### config.mk
export PLATFORM = ihp-sg13g2
export DESIGN_NAME = uart_rx_fifo
export DESIGN_NICKNAME = d
export VERILOG_FILES = /design/src/rtl/uart_rx_fifo.sv
export SDC_FILE = /design/constraint.sdc
export NUM_CORES = 1
export LEC_CHECK = 0
export ABC_AREA = 1
export BUFFER_PORTS_ARGS = -buffer_cell sg13g2_buf_2
export CAP_MARGIN = 25
export CORE_MARGIN = 25
export CORE_UTILIZATION = 45
export DETAILED_ROUTE_END_ITERATION = 10
export PLACE_DENSITY = 0.66
export SYNTH_ARGS = -nofsm -noshare
export SYNTH_HDL_FRONTEND = slang
export SYNTH_SLANG_ARGS = --single-unit
### constraint.sdc
create_clock -name Clk -period 1.35 [get_ports Clk]
set_input_delay 0.0675 -clock Clk [delete_from_list [all_inputs] [get_ports Clk]]
set_output_delay 0.0675 -clock Clk [all_outputs]
set_load 0.03 [all_outputs]
### src/rtl/uart_rx_fifo.sv
// rtl/uart_rx_fifo.sv - 8N1 UART receiver feeding a first-word-fall-through byte FIFO
//
// Purpose: turns the asynchronous serial line into a byte stream with a
// ready/valid handshake toward the calculator core.
// Ports:
//   Clk        - system clock, rising edge
//   Reset      - asynchronous, active-high reset
//   UartRxWire - raw serial line, idles high, asynchronous to Clk
//   Data       - head-of-FIFO byte, meaningful while Valid is high
//   Valid      - FIFO not empty
//   Ready      - consumer takes Data this cycle
//   FrameError - one-cycle pulse, stop bit sampled low
//   Overflow   - one-cycle pulse, good byte dropped on a full FIFO
module uart_rx_fifo #(
  parameter int CLKS_PER_BIT = 434,
  parameter int FIFO_DEPTH   = 4
) (
  input  logic       Clk,
  input  logic       Reset,
  input  logic       UartRxWire,
  output logic [7:0] Data,
  output logic       Valid,
  input  logic       Ready,
  output logic       FrameError,
  output logic       Overflow
);

  localparam int CW = $clog2(CLKS_PER_BIT);
  localparam int PW = $clog2(FIFO_DEPTH);
  localparam int NW = PW + 1;
  localparam logic [CW-1:0] HALF_LAST = CW'(CLKS_PER_BIT / 2 - 1);
  localparam logic [CW-1:0] BIT_LAST  = CW'(CLKS_PER_BIT - 1);
  localparam logic [NW-1:0] FULL_CNT  = NW'(FIFO_DEPTH);

  typedef enum logic [2:0] {
    WAIT_IDLE,
    IDLE,
    START,
    DATA,
    STOP
  } state_t;

  state_t          state, state_next;
  logic            rx_meta, rx_s;
  logic [CW-1:0]   cnt;
  logic [2:0]      bit_idx;
  logic [7:0]      shreg;
  logic            cnt_clr, start_tick, bit_tick, stop_tick, push, frame_err;

  logic [7:0]      mem [FIFO_DEPTH];
  logic [PW-1:0]   rd_ptr, wr_ptr;
  logic [NW-1:0]   count;
  logic            pop, full, wr_en, overflow_set;

  // Two-flop synchroniser; only rx_s is used past this point.
  always_ff @(posedge Clk or posedge Reset) begin
    if (Reset) begin
      rx_meta <= 1'b0;
      rx_s    <= 1'b0;
    end else begin
      rx_meta <= UartRxWire;
      rx_s    <= rx_meta;
    end
  end

  // State register
  always_ff @(posedge Clk or posedge Reset) begin
    if (Reset) state <= WAIT_IDLE;
    else       state <= state_next;
  end

  // Next-state logic
  always_comb begin
    state_next = state;
    case (state)
      WAIT_IDLE: if (rx_s) state_next = IDLE;
      IDLE:      if (!rx_s) state_next = START;
      // A start bit that is high again at mid-bit was a glitch.
      START:     if (start_tick) state_next = rx_s ? IDLE : DATA;
      DATA:      if (bit_tick && bit_idx == 3'd7) state_next = STOP;
      // A low stop bit may be a break; wait for the line to idle first.
      STOP:      if (stop_tick) state_next = rx_s ? IDLE : WAIT_IDLE;
      default:   state_next = WAIT_IDLE;
    endcase
  end

  // Output / control decode
  always_comb begin
    start_tick = (state == START) && (cnt == HALF_LAST);
    bit_tick   = (state == DATA)  && (cnt == BIT_LAST);
    stop_tick  = (state == STOP)  && (cnt == BIT_LAST);
    push       = stop_tick && rx_s;
    frame_err  = stop_tick && !rx_s;
    cnt_clr    = (state == WAIT_IDLE) || (state == IDLE) ||
                 start_tick || bit_tick || stop_tick;
  end

  // Bit-timing counter and LSB-first shift register
  always_ff @(posedge Clk or posedge Reset) begin
    if (Reset) begin
      cnt     <= '0;
      bit_idx <= 3'd0;
      shreg   <= 8'd0;
    end else begin
      cnt <= cnt_clr ? '0 : cnt + CW'(1);
      if (state != DATA) begin
        bit_idx <= 3'd0;
      end else if (bit_tick) begin
        shreg   <= {rx_s, shreg[7:1]};
        bit_idx <= bit_idx + 3'd1;
      end
    end
  end

  // FIFO control: a push into a full FIFO still succeeds when a pop frees
  // the head slot in the same cycle.
  always_comb begin
    pop          = Valid && Ready;
    full         = (count == FULL_CNT);
    wr_en        = push && (!full || pop);
    overflow_set = push && full && !pop;
  end

  always_ff @(posedge Clk or posedge Reset) begin
    if (Reset) begin
      for (int i = 0; i < FIFO_DEPTH; i++) mem[i] <= 8'd0;
      rd_ptr     <= '0;
      wr_ptr     <= '0;
      count      <= '0;
      FrameError <= 1'b0;
      Overflow   <= 1'b0;
    end else begin
      if (wr_en) begin
        mem[wr_ptr] <= shreg;
        wr_ptr      <= wr_ptr + PW'(1);
      end
      if (pop) rd_ptr <= rd_ptr + PW'(1);
      case ({wr_en, pop})
        2'b10:   count <= count + NW'(1);
        2'b01:   count <= count - NW'(1);
        default: count <= count;
      endcase
      FrameError <= frame_err;
      Overflow   <= overflow_set;
    end
  end

  assign Data  = mem[rd_ptr];
  assign Valid = (count != '0);

endmodule

==> flow_summary_export.csv, run 1 <==
group,metric,value,unit
sta,hold_violations,0,
floorplan,core_area,12200,um^2
worst_setup_path,rr_endpoint,"mem[10]",
synthesis,synth-seq-cells,66,
status,failed_checks,"fanout limit",
placement,gp_congestion,0.473,
placement,portBuffers,14,
final_layout,seq_area,3240,um^2
sta,tns,0,ps
global_route,track_usage,0.0479,
final_layout,antenna_cells,0,
sta,slew_violations,0,
hold_path,min_path_type,"primary input to flip-flop",
clock_tree,clk_latency,330,ps
placement,placed_cells,386,
worst_setup_path,reg2reg_depth,9,
floorplan,rows,29,
placement,dp_hpwl,6270,um
clock_tree,cts_buffers,17,
synthesis,yosysUniqueCellTypes,23,
final_layout,nFillCells,686,
routing,vias,2335,
global_route,grt_pass1_vias,2443,
routing,final_antenna_net_count,0,
sta,fin_hold_ws,21.8,ps
sta,setup_viol,0,
worst_setup_path,startpoint,"cnt[0]",
synthesis,synth_warnings,1,
synthesis,synthFlopType,"dfrbpq_1",
sta,fmax,0.783,GHz
sta,finalCritPeriodShare,0.946,
flow_run,drv_cap,0,
sta,rsz0062_at_grt,"true",
worst_setup_path,start_kind,"flip-flop",
routing,wl_per_cell,20.1,um
floorplan,fp.dieH,162,um
sta,min_period,1280,ps
worst_setup_path,crit_path_max_fanout,8,
clock_tree,cts.sinks,66,
clock_tree,clockRootBuffer,"buf_4",
worst_setup_path,path_class,"flip-flop to flip-flop",
clock_tree,htreeDepth,4,
floorplan,dieArea,26300,um^2
routing,via_per_inst,5.53,
final_layout,multi_input_area,2010,um^2
routing,drt-total-wl,8470,um
floorplan,initial_utilization,0.463,
synthesis,synth_area_leader_cell,"dfrbpq_1",
synthesis,synth.area.top_cells,"dfrbpq_1, nand2_1, o21ai_1",
worst_setup_path,worstPathArrival,1470,ps
worst_setup_path,crit_end,"mem[10]",
routing,first_iter_violations,107,
synthesis,syn_avg_cell_area,16.4,um^2
sta,max-slew-margin-rel,0.915,
global_route,grt_max_degree,17,
worst_setup_path,crit_required,1550,ps
clock_tree,cts_tree,"done",
floorplan,io_pins,15,
synthesis,syn-cell-area,5660,um^2
power,p_leak,390,nW
worst_setup_path,regToRegSetupSlack,70,ps
synthesis,synth_top_area_frac,0.572,
routing,firstDrtPassIters,4,
global_route,grt_pass1_wl,14400,um
synthesis,synth_nets,349,
global_route,grt.overflow.total,0,
floorplan,die_w,162,um
synthesis,seq_area_frac_synth,0.572,
final_layout,final_cell_count_no_fill,422,
routing,drc,0,
sta,worst-slew-pin-transition,213,ps
power,peakVddDrop,9.78,mV
final_layout,layout-drive-gt1-share,0.149,
sta,finalClockSkew,2.34,ps
final_layout,area_growth,15.1,%
final_layout,nets,414,
sta,fanout_violations,1,
final_layout,post-route-util,0.533,
status,status,"complete, but fails checks",
worst_setup_path,endpoint_kind,"flip-flop",
worst_setup_path,r2r_start,"cnt[0]",
power,powerDensity,832,nW/um^2
global_route,antenna_found_initial,0,
clock_tree,cts.clk_slew.worst_paths,30,ps
synthesis,synth_cells,345,
floorplan,tapCellCount,0,
clock_tree,clk_path_buf_depth,2,
-- cells in the mapped netlist, types with 4 or more instances --
| master | n |
|---|---|
| a21oi_1 | 27 |
| a22oi_1 | 10 |
| buf_1 | 7 |
| dfrbpq_1 | 66 |
| inv_1 | 52 |
| mux2_1 | 7 |
| nand2_1 | 56 |
| nand2_2 | 9 |
| nand3_1 | 4 |
| nor2_1 | 31 |
| nor2b_1 | 6 |
| nor3_1 | 11 |
| nor3_2 | 5 |
| o21ai_1 | 32 |
| xnor2_1 | 9 |
-- state kept, by name, indices dropped and copies added (netlist names) --
register	cells
FrameError	1
Overflow	1
bit_idx	3
cnt	9
count	3
mem	32
rd_ptr	2
rx_meta	1
rx_s	1
shreg	8
state	3
wr_ptr	2
-- metal layers --
| metal | global-route usage | vias to the layer above | routed length, um |
|---|---|---|---|
| Metal2 | 0.117 | 1010 | 4610 |
| Metal5 | 0 | - | 0 |
| Metal4 | 0 | 0 | 94 |
| Metal3 | 0.0788 | 18 | 3770 |
| Metal1 | - | 1307 | - |
-- placed cells by master, fill, tap and decap left out --
cell / instances
nand3b_1: 1
o21ai_1: 32
nand2b_2: 1
mux2_1: 7
nand2b_1: 2
nand2_2: 10
nor2_1: 31
inv_2: 1
buf_2: 22
a22oi_1: 10
nor3_2: 5
buf_1: 27
nand2_1: 55
dfrbpq_1: 65
buf_4: 6
and3_1: 1
a21o_1: 1
dfrbpq_2: 1
nand3_1: 4
nor3_1: 11
xnor2_1: 9
inv_1: 65
nor2b_1: 6
buf_8: 16
nand4_1: 3
dlygate4sd3_1: 2
a21oi_1: 27
inv_4: 1
-- report_power, final --
part | total [mW] | internal (mW) | switching, mW
clock network | 1.48 | 0.922 | 0.555
logic | 1.13 | 0.396 | 0.730
registers | 2.82 | 2.73 | 0.0865
total | 5.42 | 4.05 | 1.37
-- worst min-delay path by stage --
| stage | from | endpoint | slack (ps) | cells after the start |
|---|---|---|---|---|
| 3_3_place_gp | UartRxWire | rx_meta | 160 | 1 |
| 6_report | Ready | rd_ptr[0] | 20 | 3 |
| 5_1_grt | Ready | rd_ptr[0] | 30 | 3 |
| 4_1_cts | Reset | mem[9] | 3 | 2 |
| 2_1_floorplan | UartRxWire | rx_meta | 100 | 0 |
| 3_5_place_dp | UartRxWire | rx_meta | 160 | 1 |
-- logic make-up after synthesis --
kind of cell           after synthesis  synth area share
AO/OA/AOI/OAI                       70             0.116
XOR/XNOR                             9            0.0231
buffers and inverters               63            0.0735
flip-flops                          66             0.572
multiplexers                         7            0.0225
AND/OR/NAND/NOR                    130             0.193
-- what timing repair did --
| action | CTS | global route |
|---|---|---|
| setup buffers | 0 | 3 |
| endpoints found under the setup margin | 0 | 31 |
| hold buffers | 1 | 1 |
| hold endpoints to repair | 1 | 3 |
| gates resized for setup | 0 | 10 |
-- worst max-delay path, cell delays in order (launching register included) --
cell      delay, ps
dfrbpq_1        220
nand2_2          70
nor2_1           70
nand3_1         130
nor3_2          130
nand2_2         120
nor3_2          150
buf_4           160
nand2_1          60
o21ai_1          50
-- final cells by class --
cell class | instances | share of cell area
Inverter | 53 | 0.0454
Clock inverter | 14 | 0.0117
Sequential cell | 66 | 0.497
Multi-Input combinational cell | 216 | 0.309
Timing Repair Buffer | 56 | 0.0769
Clock buffer | 17 | 0.0602
-- metrics by stage --
step / setup slack [ps] / power (mW) / area [um^2]
floorplan: 92.4 / 3.59 / 5660
global placement: 64.1 / 3.94 / 5950
detailed placement: 31.9 / 3.95 / 5950
CTS: 5.83 / 5.45 / 6430
global route: -24.8 / 5.72 / 6510
finish: 72.8 / 5.42 / 6510
No activity file was read; power rests on OpenSTA's default activity.
==> run 2: changes to the inputs <==
--- a/config.mk
+++ b/config.mk
@@ -11,7 +11,6 @@
 export CORE_MARGIN = 25
 export CORE_UTILIZATION = 45
 export DETAILED_ROUTE_END_ITERATION = 10
-export PLACE_DENSITY = 0.66
 export SYNTH_ARGS = -nofsm -noshare
 export SYNTH_HDL_FRONTEND = slang
 export SYNTH_SLANG_ARGS = --single-unit
==> constraint.sdc (replaced) <==
create_clock -name Clk -period 1.23 [get_ports Clk]
set_input_delay 0.0615 -clock Clk [delete_from_list [all_inputs] [get_ports Clk]]
set_output_delay 0.0615 -clock Clk [all_outputs]
set_load 0.03 [all_outputs]
==> flow_summary_export.csv, run 2 (synthesized netlist as in run 1, its figures left out) <==
group,metric,value,unit
status,status,"complete, but fails checks",
status,failed_checks,"fanout limit",
final_layout,nets,423,
placement,dp_hpwl,6170,um
worst_setup_path,r2r_start,"cnt[5]",
final_layout,final_cell_count_no_fill,432,
floorplan,core_area,12200,um^2
final_layout,nFillCells,678,
sta,max-slew-margin-rel,0.907,
worst_setup_path,worstPathArrival,1410,ps
worst_setup_path,regToRegSetupSlack,10,ps
sta,setup_viol,0,
floorplan,initial_utilization,0.463,
floorplan,fp.dieH,162,um
placement,placed_cells,392,
worst_setup_path,path_cells,"inv_4 > nor3_2 > nand3_1 > nor3_2 > nand2_2 > nor3_2 > buf_2 > buf_8 > nand2_2 > o21ai_1",
power,p_int,4.49,mW
power,powerDensity,892,nW/um^2
routing,vias,2405,
routing,via_per_inst,5.57,
clock_tree,htreeDepth,4,
global_route,grt_pass1_vias,2471,
power,peakVddDrop,7.79,mV
placement,portBuffers,14,
power,finalPower,6.01,mW
clock_tree,clockRootBuffer,"buf_4",
global_route,grt_pass1_wl,14100,um
floorplan,die_w,162,um
power,sw_frac_of_total,0.252,
global_route,antenna_found_initial,0,
worst_setup_path,rr_endpoint,"mem[2]",
clock_tree,clk_path_buf_depth,2,
sta,finalClockSkew,6.28,ps
placement,gp_congestion,0.475,
final_layout,layout_common_cells,"inv_1, dfrbpq_1, nand2_1",
clock_tree,cts.clk_slew.worst_paths,30,ps
final_layout,post-route-util,0.552,
global_route,track_usage,0.0471,
final_layout,layout_commonest_cell,"inv_1",
routing,firstDrtPassIters,4,
final_layout,largest_reg_flops,32,
global_route,grt.overflow.total,0,
final_layout,area_growth,19.1,%
worst_setup_path,reg2reg_depth,10,
placement,dp_slack,-13.9,ps
floorplan,rows,29,
routing,drt-total-wl,8650,um
hold_path,worstHoldStart,"UartRxWire",
routing,first_iter_violations,104,
worst_setup_path,slowest_delay,210,ps
worst_setup_path,slowest_stage,"dfrbpq_2",
global_route,grt_max_degree,17,
hold_path,worstHoldPathCells,2,
hold_path,hold_path_end,"rx_meta",
final_layout,regMostFlops,"mem",
clock_tree,clk_latency,330,ps
power,clockPowerShare,0.274,
floorplan,dieArea,26300,um^2
sta,rsz0062_at_grt,"true",
floorplan,tapCellCount,0,
worst_setup_path,start_kind,"flip-flop",
sta,slew_violations,0,
sta,fmax,0.822,GHz
final_layout,top_regs,"mem x32, cnt x9, shreg x8",
clock_tree,cts_tree,"done",
final_layout,layout-drive-gt1-share,0.199,
worst_setup_path,path_class,"flip-flop to flip-flop",
routing,wl_per_cell,20.0,um
sta,finalCritPeriodShare,0.989,
routing,final_antenna_net_count,0,
power,p_leak,379,nW
floorplan,io_pins,15,
final_layout,antenna_cells,0,
sta,worst-slew-pin-transition,233,ps
power,power.switching,1.51,mW
sta,hold_violations,0,
sta,fin_ws,13.4,ps
routing,drc,0,
sta,fanout_violations,1,
worst_setup_path,crit_path_max_fanout,8,
power,power_frac_comb,0.212,
power,seqPwrFrac,0.514,
worst_setup_path,endpoint_kind,"flip-flop",
clock_tree,cts.sinks,66,
sta,min_period,1220,ps
clock_tree,cts_buffers,17,
worst_setup_path,critical_path.most_common_cell,"nor3_2",
flow_run,drv_cap,0,
worst_setup_path,crit_required,1420,ps
hold_path,min_path_type,"primary input to flip-flop",
run 2: cell types whose count changed in the layout (fill, tap and decap cells not counted), moves of 4 or more:
cell and change:
nand2_1 -10, buf_1 +5, buf_8 +4, nand2_2 +10
run 2: worst max-delay path by stage:
stage            from       to  slack (ps)  cells past startpoint
4_1_cts        cnt[5]   mem[9]           2                      9
3_5_place_dp   cnt[5]   mem[2]         -10                      9
6_report       cnt[5]   mem[2]          10                     10
5_1_grt        cnt[5]   mem[2]        -110                     10
3_3_place_gp   cnt[5]  mem[26]          20                      9
2_1_floorplan  cnt[5]  mem[31]         -30                      9
run 2: area by class of cell:
| class | count | area [um^2] | share of cell area |
|---|---|---|---|
| sequential | 66 | 3240 | 0.481 |
| clock inverter | 14 | 76.2 | 0.0113 |
| multi-input combinational | 216 | 2070 | 0.307 |
| timing repair buffer | 65 | 646 | 0.0959 |
| clock buffer | 18 | 399 | 0.0593 |
| inverter | 53 | 301 | 0.0447 |
run 2: timing repair:
action	4_1_cts	5_1_grt
resized for setup	5	32
setup buffers	0	5
setup endpoints to repair	9	41
pin swaps	0	3
hold buffers	3	0
hold endpoints to repair	4	0
run 2: power groups by stage:
stage                     registers, mW  clock network (mW)  logic [mW]
after global placement             3.10                   0        1.23
after floorplan                    3.08                   0       0.861
after detailed placement           3.11                   0        1.24
after global routing               3.11                1.78        1.43
final                              3.09                1.64        1.27
after CTS                          3.09                1.66        1.26
run 2: critical path: cells and delay by family, from the launching register on:
| family | cells | cell delay (ps) |
|---|---|---|
| flops | 1 | 210 |
| buf+inv | 3 | 220 |
| compound gates | 1 | 50 |
| simple gates | 6 | 590 |
run 2: layer usage:
metal   vias up  global-route usage  routed length [um]
Metal1     1327                   -                   -
Metal2     1059               0.117                4850
Metal3       19              0.0759                3740
Metal4        0                   0                  62
Metal5        -                   0                   0
run 2: stage by stage:
| stage | setup TNS (ps) | hold slack [ps] | area, um^2 |
|---|---|---|---|
| floorplan | -88.4 | 93.7 | 5660 |
| global placement | 0 | 154 | 6010 |
| detailed placement | -29.8 | 154 | 6010 |
| CTS | 0 | 182 | 6550 |
| global route | -1550 | 182 | 6730 |
| finish | 0 | 192 | 6730 |
